File: config.mk
export PLATFORM = ihp-sg13g2
export DESIGN_NAME = pipe_hazard_ctrl_flat
export DESIGN_NICKNAME = d
export VERILOG_FILES = /design/src/rtl/pipe_hazard_ctrl_if.sv /design/src/rtl/pipe_hazard_ctrl.sv /design/src/flat_wrapper.sv
export SDC_FILE = /design/constraint.sdc
export NUM_CORES = 1
export LEC_CHECK = 0
export ABC_AREA = 1
export BUFFER_PORTS_ARGS = -buffer_cell sg13g2_buf_2
export CORE_UTILIZATION = 54
export DETAILED_ROUTE_END_ITERATION = 16
export GPL_TIMING_DRIVEN = 1
export PLACE_DENSITY = 0.93
export REMOVE_ABC_BUFFERS = 1
export SLEW_MARGIN = 20
export SYNTH_ARGS = -nofsm -noshare
export SYNTH_HDL_FRONTEND = slang
export SYNTH_SLANG_ARGS = --single-unit
File: constraint.sdc
create_clock -name clk -period 2.43 [get_ports clk]
set_clock_uncertainty 0.05 [all_clocks]
set_input_delay 0.6075 -clock clk [delete_from_list [all_inputs] [get_ports clk]]
set_output_delay 0.6075 -clock clk [all_outputs]
set_load 0.02 [all_outputs]
File: src/rtl/pipe_hazard_ctrl_if.sv
// Hazard controller bus: pipeline status in, stall/flush controls and counters out.
// The master drives pipeline status; the slave is the hazard controller.
interface pipe_hazard_ctrl_if;
   logic        memReadIDOut;
   logic [2:0]  rdIDOut;
   logic [2:0]  r1ID;
   logic [2:0]  r2ID;
   logic        usesR2ID;
   logic        takenEX;
   logic        haltReq;
   logic        resumeReq;
   logic        pcWrite;
   logic        ifidWrite;
   logic        flushIFID;
   logic        flushIDEX;
   logic        halted;
   logic [15:0] stallCount;
   logic [15:0] flushCount;

   modport master (
      output memReadIDOut, rdIDOut, r1ID, r2ID, usesR2ID, takenEX, haltReq, resumeReq,
      input  pcWrite, ifidWrite, flushIFID, flushIDEX, halted, stallCount, flushCount
   );

   modport slave (
      input  memReadIDOut, rdIDOut, r1ID, r2ID, usesR2ID, takenEX, haltReq, resumeReq,
      output pcWrite, ifidWrite, flushIFID, flushIDEX, halted, stallCount, flushCount
   );
endinterface

File: src/rtl/pipe_hazard_ctrl.sv
// Pipeline hazard controller: load-use stall, taken-branch flush, halt/resume FSM,
// and saturating event counters.
module pipe_hazard_ctrl (
   input logic               clk,
   input logic               rst,
   pipe_hazard_ctrl_if.slave bus
);

   typedef enum logic [0:0] {StRun, StHalt} stateT;

   stateT       state;
   logic [15:0] stallCnt;
   logic [15:0] flushCnt;
   logic        loadUse;

   // Register 0 is hardwired zero, so it never carries a dependency.
   always_comb begin
      loadUse = bus.memReadIDOut && (bus.rdIDOut != 3'd0) &&
                ((bus.rdIDOut == bus.r1ID) || (bus.usesR2ID && (bus.rdIDOut == bus.r2ID)));
   end

   always_comb begin
      bus.pcWrite   = 1'b0;
      bus.ifidWrite = 1'b0;
      bus.flushIFID = 1'b0;
      bus.flushIDEX = 1'b1;
      if (!rst) begin
         bus.flushIFID = 1'b1;
      end else if (state == StHalt) begin
         bus.flushIDEX = 1'b1;
      end else if (bus.takenEX) begin
         bus.pcWrite   = 1'b1;
         bus.ifidWrite = 1'b1;
         bus.flushIFID = 1'b1;
      end else if (!loadUse) begin
         bus.pcWrite   = 1'b1;
         bus.ifidWrite = 1'b1;
         bus.flushIDEX = 1'b0;
      end
      bus.halted     = rst && (state == StHalt);
      bus.stallCount = stallCnt;
      bus.flushCount = flushCnt;
   end

   always_ff @(posedge clk or negedge rst) begin
      if (!rst) begin
         state    <= StRun;
         stallCnt <= 16'd0;
         flushCnt <= 16'd0;
      end else begin
         unique case (state)
            StRun: begin
               // Taken branch wins over a simultaneous load-use match.
               if (bus.takenEX) begin
                  if (flushCnt != 16'hFFFF) flushCnt <= flushCnt + 16'd1;
               end else if (loadUse) begin
                  if (stallCnt != 16'hFFFF) stallCnt <= stallCnt + 16'd1;
               end
               if (bus.haltReq) state <= StHalt;
            end
            StHalt: begin
               if (bus.resumeReq) state <= StRun;
            end
            default: state <= StRun;
         endcase
      end
   end

endmodule

File: src/flat_wrapper.sv
// flat-port wrapper written by rule: the top's interface ports become plain ports
module pipe_hazard_ctrl_flat 
  (clk, rst, bus_memReadIDOut, bus_rdIDOut, bus_r1ID, bus_r2ID, bus_usesR2ID, bus_takenEX, bus_haltReq, bus_resumeReq, bus_pcWrite, bus_ifidWrite, bus_flushIFID, bus_flushIDEX, bus_halted, bus_stallCount, bus_flushCount);
  pipe_hazard_ctrl_if bus_i ();
  input logic clk;
  input logic rst;
  input wire logic [$bits(bus_i.memReadIDOut)-1:0] bus_memReadIDOut;
  input wire logic [$bits(bus_i.rdIDOut)-1:0] bus_rdIDOut;
  input wire logic [$bits(bus_i.r1ID)-1:0] bus_r1ID;
  input wire logic [$bits(bus_i.r2ID)-1:0] bus_r2ID;
  input wire logic [$bits(bus_i.usesR2ID)-1:0] bus_usesR2ID;
  input wire logic [$bits(bus_i.takenEX)-1:0] bus_takenEX;
  input wire logic [$bits(bus_i.haltReq)-1:0] bus_haltReq;
  input wire logic [$bits(bus_i.resumeReq)-1:0] bus_resumeReq;
  output wire logic [$bits(bus_i.pcWrite)-1:0] bus_pcWrite;
  output wire logic [$bits(bus_i.ifidWrite)-1:0] bus_ifidWrite;
  output wire logic [$bits(bus_i.flushIFID)-1:0] bus_flushIFID;
  output wire logic [$bits(bus_i.flushIDEX)-1:0] bus_flushIDEX;
  output wire logic [$bits(bus_i.halted)-1:0] bus_halted;
  output wire logic [$bits(bus_i.stallCount)-1:0] bus_stallCount;
  output wire logic [$bits(bus_i.flushCount)-1:0] bus_flushCount;
  assign bus_i.memReadIDOut = bus_memReadIDOut;
  assign bus_i.rdIDOut = bus_rdIDOut;
  assign bus_i.r1ID = bus_r1ID;
  assign bus_i.r2ID = bus_r2ID;
  assign bus_i.usesR2ID = bus_usesR2ID;
  assign bus_i.takenEX = bus_takenEX;
  assign bus_i.haltReq = bus_haltReq;
  assign bus_i.resumeReq = bus_resumeReq;
  assign bus_pcWrite = bus_i.pcWrite;
  assign bus_ifidWrite = bus_i.ifidWrite;
  assign bus_flushIFID = bus_i.flushIFID;
  assign bus_flushIDEX = bus_i.flushIDEX;
  assign bus_halted = bus_i.halted;
  assign bus_stallCount = bus_i.stallCount;
  assign bus_flushCount = bus_i.flushCount;
  pipe_hazard_ctrl u_core (.clk(clk), .rst(rst), .bus(bus_i));
endmodule
# Yosys cells after proc, flatten, opt, wreduce, memory -nomap -nowiden
# Index checks and enable logic that the tools add are counted.
# word_totals
ff_bits	33
out_inout_bits	37
wordCells	33
# classes
n_addsub	2
eq_ne	4
n_mux	14
bitwise	2
n_reduce_logical	8
# ops
cell	count
$add A16 B1 Y16 const B	2
$ne A16 B16 Y1 const B	2
$mux W1	13
$eq A3 B3 Y1	2
$logic_and A1 B1 Y1	4
$reduce_and A4 Y1	1
$reduce_and A3 Y1	1
$reduce_bool A3 Y1	1
$not A1 Y1	2
$pmux W1 S2	1
$logic_or A1 B1 Y1	1

# Logic depth before layout (Yosys ltp)
# Gate-level depths: netlist (run 1).
# logic_depth
word_depth	8
mapped_depth	12
mapped_depth_nobuf	10

# Worst setup path after synthesis (run 1)
# No wires, ideal clock.
# synth_timing
kind	input-to-output
start	in bus_rdIDOut[1]
end	out bus_pcWrite
arrival_ns	1.282
t_required_ns	1.772
setup_slack_ns	0.490
cell_stages	8
path_buffers	1
cell_sequence	xnor2_1 -> nand4_1 -> nand2_1 -> nand3b_1 -> nor2_1 -> inv_1 -> and3_1 -> buf_1
# synth_between
elab_chain_len	8
elab_cells_between_ends	11
# synth_lines
element	line	text
start, declared	flat_wrapper.sv:8	input wire logic [$bits(bus_i.rdIDOut)-1:0] bus_rdIDOut;
$eq A3 B3 Y1	pipe_hazard_ctrl.sv:19	((bus.rdIDOut == bus.r1ID) || (bus.usesR2ID && (bus.rdIDOut == bus.r2ID)));
$logic_and A1 B1 Y1	pipe_hazard_ctrl.sv:19	
$logic_or A1 B1 Y1	pipe_hazard_ctrl.sv:19	
$logic_and A1 B1 Y1 (*)	pipe_hazard_ctrl.sv:18	loadUse = bus.memReadIDOut && (bus.rdIDOut != 3'd0) &&
$mux W1 (*) (4 in series)	--	
end, declared	flat_wrapper.sv:15	output wire logic [$bits(bus_i.pcWrite)-1:0] bus_pcWrite;
# Mark *: on every way between the ends. The rest lies on a longest branch, timed or not.

# Final worst setup path (run 1)
# layout_timing
start	reg u_core.stallCnt[0], in the netlist u_core.bus.stallCount[0]
end	reg u_core.stallCnt[3], in the netlist u_core.bus.stallCount[3]
# layout_between
elab_chain_len	2
elab_cells_between_ends	3
# layout_lines
element	line	text
start, declared	pipe_hazard_ctrl.sv:12	logic [15:0] stallCnt;
start signal, assigned	pipe_hazard_ctrl.sv:57	if (stallCnt != 16'hFFFF) stallCnt <= stallCnt + 16'd1;
parallel branches: the longest is 2 deep, another holds $add A16 B1 Y16	--	
# Parallel ways; which one is timed is not known.
# A chain may end at the register's enable or synchronous reset.

==> impl_metrics.sql, run 1 <==
INSERT INTO impl_metrics (metric_group, metric, value, unit) VALUES
('run_status', 'status', 'completed', ''),
('yosys', 'most_used_flip_flop_cell_after_synthesis', 'sg13g2_dfrbpq_1', ''),
('critical_path', 'worst-endpoint-arrival', '2.20', 'ns'),
('yosys', 'synth-seq-area-share', '45.9', '%'),
('timing', 'max_clock_freq', '465', 'MHz'),
('layout', 'finalCoreUtilization', '69.2', '%'),
('yosys', 'yosys_warnings', '1', ''),
('power_and_ir_drop', 'power.density_cell_area', '314', 'mW/mm2'),
('timing', 'post-route-worst-setup-slack', '0.279', 'ns'),
('critical_path', 'critical_path_peak_fanout', '8', ''),
('placement', 'post-place-ws', '0.304', 'ns'),
('placement', 'dp.final_hpwl', '5130', 'um'),
('timing', 'finalHoldViolCount', '0', ''),
('yosys', 'average_footprint_of_a_synthesized_cell', '14.7', 'um2'),
('run', 'max_capacitance_violation_total', '0', ''),
('die', 'placement_rows', '20', ''),
('grt', 'first_global_vias', '1763', ''),
('yosys', 'synth_top_cells_by_area', 'sg13g2_dfrbpq_1 46%, sg13g2_nand2_1 11%, sg13g2_nand3_1 8.8%', ''),
('timing', 'maxSlewHeadroom', '88.7', '%'),
('die', 'die_span_in_x', '116', 'um'),
('critical_path', 'critical-path-top-cell-by-count', 'sg13g2_nor3_2', ''),
('yosys', 'synth_seq_cells', '33', ''),
('layout', 'antenna_cell_count', '0', ''),
('clocking', 'clockBufferDepth', '2', ''),
('yosys', 'synth.most_common_cell', 'sg13g2_nand2_1', ''),
('placement', 'port_buffers', '52', ''),
('critical_path', 'end_kind', 'flop', ''),
('die', 'floorplan.die_area', '0.0134', 'mm2'),
('layout', 'layout-drive-gt1-share', '28.8', '%'),
('layout', 'final_nets', '327', ''),
('timing', 'drv_fanout', '0', ''),
('clocking', 'register_clock_pin_slew_on_the_reported_worst_setup_and_hold_paths', '0.04', 'ns'),
('critical_path', 'startpoint_type', 'flop', ''),
('die', 'initial_utilization', '58.1', '%'),
('yosys', 'netlist.area_leader.share', '45.9', '%'),
('critical_path', 'timing.critical_path.slowest_stage_cell', 'sg13g2_nand4_1', ''),
('placement', 'post_dp_cell_area', '0.00402', 'mm2'),
('yosys', 'post_synthesis_cells', '240', ''),
('critical_path', 'timing.critical_path.max_delay_family', 'simple AND/OR/NAND/NOR gates', ''),
('critical_path', 'critPathMaxStageDelay', '0.25', 'ns'),
('timing', 'tns', '0', 'ns'),
('yosys', 'synth_cell_area', '0.00352', 'mm2'),
('clocking', 'insertion_delay', '0.22', 'ns'),
('grt', 'grtUsageTotal', '6.84', '%'),
('layout', 'areaGrowthSynthToFinish', '19.0', '%'),
('clocking', 'cts_root_buf', 'sg13g2_buf_4', ''),
('grt', 'grt_remaining_overflow', '0', ''),
('timing', 'hold_slack', '0.253', 'ns'),
('clocking', 'number_of_cells_upsized_or_downsized_after_cts', '0', ''),
('power_and_ir_drop', 'leakagePower', '139', 'nW'),
('routing', 'postRouteAntennaNets', '0', ''),
('routing', 'wirelength', '6450', 'um'),
('grt', 'antenna_violations_before_repair', '0', ''),
('critical_path', 'combined_buffer_and_inverter_count_along_the_critical_path', '1', ''),
('critical_path', 'path_cells', 'nand2_2 -> nor3_2 -> nand4_1 -> nor3_2 -> nand4_1 -> nor3_2 -> nand3_1 -> nand2_2 -> buf_2 -> nand2_1 -> nand2_1', ''),
('timing', 'setup_violations', '0', ''),
('clocking', 'tritoncts_clock_tree', 'done', ''),
('clocking', 'cts_made_buffers', '9', ''),
('routing', 'drc', '0', ''),
('yosys', 'netlist_top_cells_count', '52 x sg13g2_nand2_1, 34 x sg13g2_nand3_1, 33 x sg13g2_dfrbpq_1, 24 x sg13g2_inv_1, 22 x sg13g2_nand2_2', ''),
('yosys', 'ys_types', '20', ''),
('die', 'design.portCount', '53', ''),
('clocking', 'cts_hold_repair.buffers', '0', ''),
('routing', 'drt-vias-per-instance', '5.42', ''),
('clocking', 'clock-sinks', '33', ''),
('layout', 'design_area', '0.00419', 'mm2'),
('die', 'fp.dieH', '116', 'um'),
('timing', 'worst_slew_pin_slew', '0.283', 'ns'),
('die', 'core_area', '0.00606', 'mm2'),
('worst_hold_path', 'hold_path.class', 'flop to flop', ''),
('placement', 'gpl_congestion', '0.582', '');
-- final cells by class --
cell class                      instances  area [um2]
Multi-Input combinational cell        175        1690
Timing Repair Buffer                   68         590
Inverter                               24         131
Fill cell                             308        1870
Sequential cell                        33        1620
Clock buffer                            9         131
Clock inverter                          7        38.1
-- kinds of logic (layout without fill, tap and decap cells) --
group	Yosys count	count (layout)	synth area share (%)
AND/OR/NAND/NOR	145	145	37.2
flip-flops	33	33	45.9
buffers and inverters	32	108	6.23
XOR/XNOR	19	19	7.83
AO/OA/AOI/OAI	11	11	2.83
-- power by group --
group	switching [W]	internal, W
clock	0.000130	0.000144
sequential	0.0000411	0.000803
combinational	0.000115	0.0000815
-- routing by layer --
layer   part of all wire, %  track usage (%)  vias to the layer above  routed length (um)
Metal5                    0                0                        -                   0
Metal4                 0.79           0.0350                        0                  51
Metal3                   42             10.4                       16                2710
Metal2                   57             17.9                      755                3690
Metal1                    -                -                      941                   -
-- cells in the final DEF (no fill, tap or decap), types with 6 or more instances in the layout --
cell type,instances
sg13g2_buf_2,53
sg13g2_nand2_1,52
sg13g2_nand3_1,34
sg13g2_dfrbpq_1,33
sg13g2_inv_1,31
sg13g2_nand2_2,22
sg13g2_buf_1,15
sg13g2_xnor2_1,13
sg13g2_nor2_1,10
sg13g2_buf_4,9
sg13g2_nor2b_1,7
sg13g2_nand4_1,6
sg13g2_nor3_2,6
sg13g2_xor2_1,6
sg13g2_o21ai_1,6
-- worst paths after layout --
| kind | start | end | slack [ns] | cells after the start |
|---|---|---|---|---|
| worst max register to register | u_core.bus.stallCount[0]$_DFFE_PN0P_ | u_core.bus.stallCount[3]$_DFFE_PN0P_ | 0.28 | 11 |
| worst max-delay path | u_core.bus.stallCount[0]$_DFFE_PN0P_ | u_core.bus.stallCount[3]$_DFFE_PN0P_ | 0.28 | 11 |
| worst min register to register | u_core.bus.flushCount[8]$_DFFE_PN0P_ | u_core.bus.flushCount[8]$_DFFE_PN0P_ | 0.25 | 2 |
| max in group asynchronous | rst | u_core.bus.flushCount[11]$_DFFE_PN0P_ | 1.28 | 3 |
| worst min-delay path | u_core.bus.flushCount[8]$_DFFE_PN0P_ | u_core.bus.flushCount[8]$_DFFE_PN0P_ | 0.25 | 2 |
| min in group asynchronous | rst | u_core.bus.stallCount[13]$_DFFE_PN0P_ | 0.57 | 1 |
-- worst register-to-register path: stages (launching register included) --
cell and delay (ns):
sg13g2_dfrbpq_1 0.23, sg13g2_nand2_2 0.09, sg13g2_nor3_2 0.15, sg13g2_nand4_1 0.24
sg13g2_nor3_2 0.20, sg13g2_nand4_1 0.25, sg13g2_nor3_2 0.16, sg13g2_nand3_1 0.23
sg13g2_nand2_2 0.15, sg13g2_buf_2 0.18, sg13g2_nand2_1 0.07, sg13g2_nand2_1 0.04
-- sequential cells by signal (all words and copies together) (netlist names) --
register,count
u_core.bus.flushCount,16
u_core.bus.stallCount,16
u_core.state,1
-- stage by stage --
step / power (W) / cells
global route: 0.00137 / 316
floorplan: 0.000959 / 232
CTS: 0.00133 / 316
global placement: 0.00104 / 300
detailed placement: 0.00105 / 300
finish: 0.00132 / 316
(Power assumes the default switching activity.)
==> run 2: changes to the inputs <==
CTS_BUF_LIST = sg13g2_buf_16   (was default)
==> run 2 against run 1 <==
First-iteration DRC count down 8.4%. Flip-flop and latch count unchanged. Die area unchanged. Power up 36%. Register-to-register slack worse by 0.03 ns. Clock power rose to 2.7 times the previous value. Critical path depth up 1. Critical path type unchanged. Critical endpoint is now u_core.bus.flushCount[2]$_DFFE_PN0P_. Highest routed layer unchanged.
==> impl_metrics.sql, run 2 (synthesis gave the netlist of run 1 again) <==
INSERT INTO impl_metrics (metric_group, metric, value, unit) VALUES
('critical_path', 'end_kind', 'flop', ''),
('clocking', 'post-cts-setup-buffer-count', '0', ''),
('die', 'floorplan.die_area', '0.0134', 'mm2'),
('timing', 'timing_max_transition_violations_final', '0', ''),
('timing', 'drv_fanout', '0', ''),
('clocking', 'cts_hold_repair.buffers', '0', ''),
('routing', 'route.detailed.wl_per_inst', '20.8', 'um'),
('worst_hold_path', 'hold_path.class', 'flop to flop', ''),
('timing', 'finalHoldViolCount', '0', ''),
('routing', 'detail_route.first_pass.iterations', '4', ''),
('critical_path', 'reg2regPathDepth', '12', ''),
('critical_path', 'worst_endpoint_required_time', '2.42', 'ns'),
('layout', 'leading_cell_types_in_the_layout_fill_and_taps_excluded', '53 x sg13g2_buf_2, 52 x sg13g2_nand2_1, 34 x sg13g2_nand3_1', ''),
('placement', 'gpl_congestion', '0.582', ''),
('power_and_ir_drop', 'power.density_cell_area', '399', 'mW/mm2'),
('critical_path', 'worst-endpoint-arrival', '2.17', 'ns'),
('grt', 'grtUsageTotal', '6.99', '%'),
('critical_path', 'critical_path_peak_fanout', '8', ''),
('power_and_ir_drop', 'totalPowerFinal', '0.00178', 'W'),
('placement', 'post_dp_cell_area', '0.00402', 'mm2'),
('critical_path', 'worstSetupPathType', 'flop to flop', ''),
('clocking', 'cts-htree-levels', '3', ''),
('layout', 'final_common_cell', 'sg13g2_buf_2', ''),
('grt', 'antenna_violations_before_repair', '0', ''),
('die', 'design.portCount', '53', ''),
('clocking', 'register_clock_pin_slew_on_the_reported_worst_setup_and_hold_paths', '0.02', 'ns'),
('timing', 'tns', '0', 'ns'),
('critical_path', 'startpoint_type', 'flop', ''),
('timing', 'setup_violations', '0', ''),
('timing', 'max_clock_freq', '459', 'MHz'),
('power_and_ir_drop', 'power.ir.vdd_worst', '0.00347', 'V'),
('die', 'die_span_in_x', '116', 'um'),
('routing', 'metal2_length', '3770', 'um'),
('routing', 'drt-vias-per-instance', '5.52', ''),
('layout', 'design_area', '0.00447', 'mm2'),
('routing', 'wirelength', '6570', 'um'),
('timing', 'worst_slew_pin_slew', '0.294', 'ns'),
('layout', 'layout-drive-gt1-share', '28.8', '%'),
('layout', 'areaGrowthSynthToFinish', '26.9', '%'),
('power_and_ir_drop', 'leakagePower', '132', 'nW'),
('grt', 'grt_start_max_net_pins', '9', ''),
('grt', 'grt_first_pass_wirelength', '10600', 'um'),
('clocking', 'tritoncts_clock_tree', 'done', ''),
('clocking', 'cts_root_buf', 'sg13g2_buf_16', ''),
('clocking', 'insertion_delay', '0.16', 'ns'),
('layout', 'finalCoreUtilization', '73.7', '%'),
('die', 'placement_rows', '20', ''),
('timing', 'final_worst_path_cycle_share', '89.6', '%'),
('routing', 'postRouteAntennaNets', '0', ''),
('die', 'fp.dieH', '116', 'um'),
('timing', 'finalCriticalPeriod', '2.18', 'ns'),
('routing', 'metal4_length', '80', 'um'),
('routing', 'vias', '1744', ''),
('clocking', 'number_of_cells_upsized_or_downsized_after_cts', '0', ''),
('worst_hold_path', 'hold_path_depth', '2', ''),
('clocking', 'cts_made_buffers', '9', ''),
('timing', 'grt_setup_unrepaired', 'no', ''),
('routing', 'detail_route.iter0.violations', '76', ''),
('layout', 'antenna_cell_count', '0', ''),
('routing', 'drc', '0', ''),
('run_status', 'status', 'completed', ''),
('routing', 'wl_metal3', '2720', 'um'),
('grt', 'first_global_vias', '1749', ''),
('grt', 'grt_remaining_overflow', '0', ''),
('clocking', 'clockBufferDepth', '2', ''),
('timing', 'maxSlewHeadroom', '88.3', '%'),
('die', 'initial_utilization', '58.1', '%'),
('die', 'core_area', '0.00606', 'mm2'),
('placement', 'port_buffers', '52', ''),
('placement', 'dp.final_hpwl', '5130', 'um'),
('run', 'max_capacitance_violation_total', '0', ''),
('clocking', 'clock-sinks', '33', ''),
('layout', 'final_nets', '327', ''),
('die', 'nWellTaps', '0', '');
[run 2: worst paths after layout]
kind                                                      startpoint                                     to  slack (ns)
max in group asynchronous                                        rst  u_core.bus.flushCount[13]$_DFFE_PN0P_        1.21
min in group asynchronous                                        rst  u_core.bus.stallCount[13]$_DFFE_PN0P_        0.64
worst max register to register  u_core.bus.flushCount[0]$_DFFE_PN0P_   u_core.bus.flushCount[2]$_DFFE_PN0P_        0.25
worst max-delay path            u_core.bus.flushCount[0]$_DFFE_PN0P_   u_core.bus.flushCount[2]$_DFFE_PN0P_        0.25
worst min-delay path            u_core.bus.flushCount[8]$_DFFE_PN0P_   u_core.bus.flushCount[8]$_DFFE_PN0P_        0.25
worst min register to register  u_core.bus.flushCount[8]$_DFFE_PN0P_   u_core.bus.flushCount[8]$_DFFE_PN0P_        0.25
[run 2: worst max-delay path, cell delays in order (launching register included)]
cell             delay [ns]
sg13g2_dfrbpq_1        0.22
sg13g2_nand2_1         0.14
sg13g2_nor3_2          0.20
sg13g2_nand4_1         0.27
sg13g2_nor3_2          0.20
sg13g2_nand4_1         0.23
sg13g2_nor3_2          0.14
sg13g2_nand3_1         0.14
sg13g2_buf_1           0.16
sg13g2_buf_1           0.17
sg13g2_nand2_1         0.06
sg13g2_nand2_1         0.05
sg13g2_nand2_1         0.03
[run 2: metrics by stage]
step | std cells | worst slack [ns] | hold WS [ns]
6_report | 316 | 0.253 | 0.249
5_1_grt | 316 | 0.0297 | 0.272
4_1_cts | 316 | 0.278 | 0.250
3_5_place_dp | 300 | 0.304 | 0.243
3_3_place_gp | 300 | 0.418 | 0.235
2_1_floorplan | 232 | 0.278 | 0.265
[run 2: layout make-up]
| type | instances | area (um2) |
|---|---|---|
| repair buffers | 68 | 590 |
| inverters | 24 | 131 |
| clock buffers | 9 | 408 |
| clock inverters | 7 | 38.1 |
| multi-input cells | 175 | 1690 |
| flip-flops and latches | 33 | 1620 |
| fillers | 283 | 1590 |
[run 2: per-layer routing]
metal | GRT usage [%] | part of all wire, % | up-vias
Metal3 | 10.3 | 41 | 18
Metal1 | - | - | 947
Metal5 | 0 | 0 | -
Metal4 | 0.0700 | 1.2 | 0
Metal2 | 18.7 | 57 | 779
[run 2: power by group]
group / switching, W / internal (W) / total [W]
Clock: 0.000191 / 0.000545 / 0.000736
Combinational: 0.000118 / 0.0000816 / 0.000199
Sequential: 0.0000409 / 0.000806 / 0.000847
Total: 0.000349 / 0.00143 / 0.00178
==> run 3: changes to the inputs <==
CORE_ASPECT_RATIO = 1.2   (was default)
GPL_TIMING_DRIVEN = 0   (was 1)
RECOVER_POWER = 50   (was default)
==> run 3 against run 2 <==
Die area grew 0.18%. Cell area decreased by 0.65%. Sequential share of layout area is 0.24 points higher. Non-clock buffer count grew 4. Combinational power shrank 7%. Largest power group unchanged.
==> impl_metrics.sql, run 3 (synthesis gave the netlist of run 1 again) <==
INSERT INTO impl_metrics (metric_group, metric, value, unit) VALUES
('power_and_ir_drop', 'p_int', '0.00142', 'W'),
('clocking', 'tritoncts_clock_tree', 'done', ''),
('grt', 'antenna_violations_before_repair', '0', ''),
('routing', 'vias', '1799', ''),
('layout', 'leading_cell_types_in_the_layout_fill_and_taps_excluded', '52 x sg13g2_nand2_1, 51 x sg13g2_buf_1, 34 x sg13g2_nand3_1', ''),
('die', 'core_area', '0.00638', 'mm2'),
('run_status', 'status', 'completed', ''),
('clocking', 'clock-sinks', '33', ''),
('routing', 'detail_route.iter0.violations', '77', ''),
('routing', 'wl_metal3', '2580', 'um'),
('clocking', 'register_clock_pin_slew_on_the_reported_worst_setup_and_hold_paths', '0.02', 'ns'),
('power_and_ir_drop', 'totalPowerFinal', '0.00178', 'W'),
('die', 'fp.dieH', '123', 'um'),
('timing', 'tns', '0', 'ns'),
('routing', 'metal2_length', '4170', 'um'),
('clocking', 'cts_made_buffers', '9', ''),
('power_and_ir_drop', 'power.ir.vdd_worst', '0.00428', 'V'),
('grt', 'first_global_vias', '1723', ''),
('clocking', 'insertion_delay', '0.16', 'ns'),
('power_and_ir_drop', 'seq_power_share', '47.5', '%'),
('run', 'max_capacitance_violation_total', '0', ''),
('critical_path', 'startpoint_type', 'input port', ''),
('die', 'design.portCount', '53', ''),
('critical_path', 'worstSetupPathType', 'input port to output pin', ''),
('layout', 'final.fill_count', '312', ''),
('timing', 'timing_max_transition_violations_final', '0', ''),
('timing', 'maxSlewHeadroom', '90.2', '%'),
('layout', 'final_nets', '331', ''),
('grt', 'grt_remaining_overflow', '0', ''),
('die', 'nWellTaps', '0', ''),
('die', 'placement_rows', '23', ''),
('routing', 'detail_route.first_pass.iterations', '4', ''),
('layout', 'antenna_cell_count', '0', ''),
('routing', 'drc', '0', ''),
('worst_hold_path', 'hold_path.class', 'flop to flop', ''),
('die', 'floorplan.die_area', '0.0134', 'mm2'),
('placement', 'dp.final_hpwl', '5470', 'um'),
('worst_hold_path', 'hold_sp', 'u_core.bus.flushCount[15]$_DFFE_PN0P_', ''),
('timing', 'post-route-worst-setup-slack', '0.185', 'ns'),
('placement', 'post-place-ws', '0.157', 'ns'),
('timing', 'finalHoldViolCount', '0', ''),
('timing', 'drv_fanout', '0', ''),
('die', 'die_span_in_x', '109', 'um'),
('clocking', 'cts-htree-levels', '3', ''),
('timing', 'max_clock_freq', '445', 'MHz'),
('layout', 'areaGrowthSynthToFinish', '26.1', '%'),
('routing', 'postRouteAntennaNets', '0', ''),
('layout', 'layout-drive-gt1-share', '18.4', '%'),
('critical_path', 'regToRegSetupSlack', '0.24', 'ns'),
('timing', 'final_worst_path_cycle_share', '92.4', '%'),
('power_and_ir_drop', 'clock_power_share', '42.0', '%'),
('die', 'initial_utilization', '55.2', '%'),
('critical_path', 'setup.worst_path.start', 'rst', ''),
('timing', 'worst_slew_pin_slew', '0.246', 'ns'),
('power_and_ir_drop', 'power.density_cell_area', '401', 'mW/mm2'),
('clocking', 'clockBufferDepth', '2', ''),
('power_and_ir_drop', 'power_switching_share', '20.1', '%'),
('timing', 'grt_setup_unrepaired', 'no', ''),
('grt', 'grt_first_pass_wirelength', '10900', 'um'),
('placement', 'post_dp_cell_area', '0.00403', 'mm2'),
('clocking', 'cts_hold_repair.buffers', '0', ''),
('critical_path', 'critical_path_peak_fanout', '8', ''),
('placement', 'port_buffers', '52', ''),
('timing', 'finalCriticalPeriod', '2.25', 'ns'),
('routing', 'wirelength', '6940', 'um'),
('timing', 'setup_violations', '0', ''),
('power_and_ir_drop', 'netSwitchingPower', '0.000358', 'W'),
('critical_path', 'worst_endpoint_required_time', '1.77', 'ns'),
('routing', 'drt-vias-per-instance', '5.62', ''),
('power_and_ir_drop', 'leakagePower', '151', 'nW'),
('critical_path', 'end_kind', 'output pin', ''),
('layout', 'design_area', '0.00444', 'mm2'),
('layout', 'final_common_cell', 'sg13g2_nand2_1', ''),
('power_and_ir_drop', 'comb_power_share', '10.4', '%'),
('timing', 'hold_slack', '0.240', 'ns'),
('grt', 'grtUsageTotal', '7.27', '%'),
('grt', 'grt_start_max_net_pins', '9', ''),
('critical_path', 'worst-endpoint-arrival', '1.59', 'ns'),
('clocking', 'cts_root_buf', 'sg13g2_buf_16', ''),
('critical_path', 'r2r_start', 'u_core.bus.flushCount[0]$_DFFE_PN0P_', ''),
('routing', 'metal4_length', '166', 'um'),
('routing', 'route.detailed.wl_per_inst', '21.7', 'um'),
('placement', 'gpl_congestion', '0.490', '');
run 3: power groups by stage:
stage               Combinational (W)  Sequential, W  Clock [W]
floorplan                   0.0000869       0.000872          0
global placement             0.000187       0.000849          0
detailed placement           0.000199       0.000852          0
CTS                          0.000200       0.000848   0.000751
global route                 0.000204       0.000854   0.000775
finish                       0.000186       0.000846   0.000748
run 3: final timing paths:
kind	endpoint	cells past startpoint
max in group asynchronous	u_core.state$_DFF_PN0_	4
setup / recovery	bus_flushIDEX	6
hold reg to reg	u_core.bus.flushCount[15]$_DFFE_PN0P_	2
hold / removal	u_core.bus.flushCount[15]$_DFFE_PN0P_	2
min in group asynchronous	u_core.bus.stallCount[12]$_DFFE_PN0P_	2
setup reg to reg	u_core.bus.flushCount[9]$_DFFE_PN0P_	12
run 3: final cells by class:
cell class | instances | area [um2] | area share [%]
Clock buffer | 9 | 408 | 9.19
Clock inverter | 7 | 38.1 | 0.858
Inverter | 24 | 131 | 2.94
Multi-Input combinational cell | 175 | 1690 | 38.0
Sequential cell | 33 | 1620 | 36.4
Timing Repair Buffer | 72 | 561 | 12.6
run 3: stage by stage:
| stage | cells | utilization [%] |
|---|---|---|
| final | 320 | 69.5 |
| after global routing | 320 | 69.5 |
| after CTS | 317 | 70.1 |
| after detailed placement | 301 | 63.1 |
| after global placement | 284 | 61.2 |
| after floorplan | 232 | - |
run 3: worst max-delay path: stages:
cell and delay, ns:
sg13g2_buf_2 0.05, sg13g2_buf_1 0.16, sg13g2_buf_1 0.25, sg13g2_buf_1 0.23, sg13g2_nand4_1 0.16, sg13g2_buf_2 0.13
run 3: layer usage:
layer   global-route usage (%)  vias to the layer above  share of wire (%)
Metal5                       0                        -               0.27
Metal2                    20.9                      803                 60
Metal4                   0.321                        2                2.4
Metal3                    9.52                       42                 37
Metal1                       -                      952                  -
run 3: what timing repair did:
action | CTS | global route
endpoints found under the hold margin | 0 | 0
setup endpoints to repair | 0 | 16
resized for setup | 0 | 0
setup buffers | 0 | 3
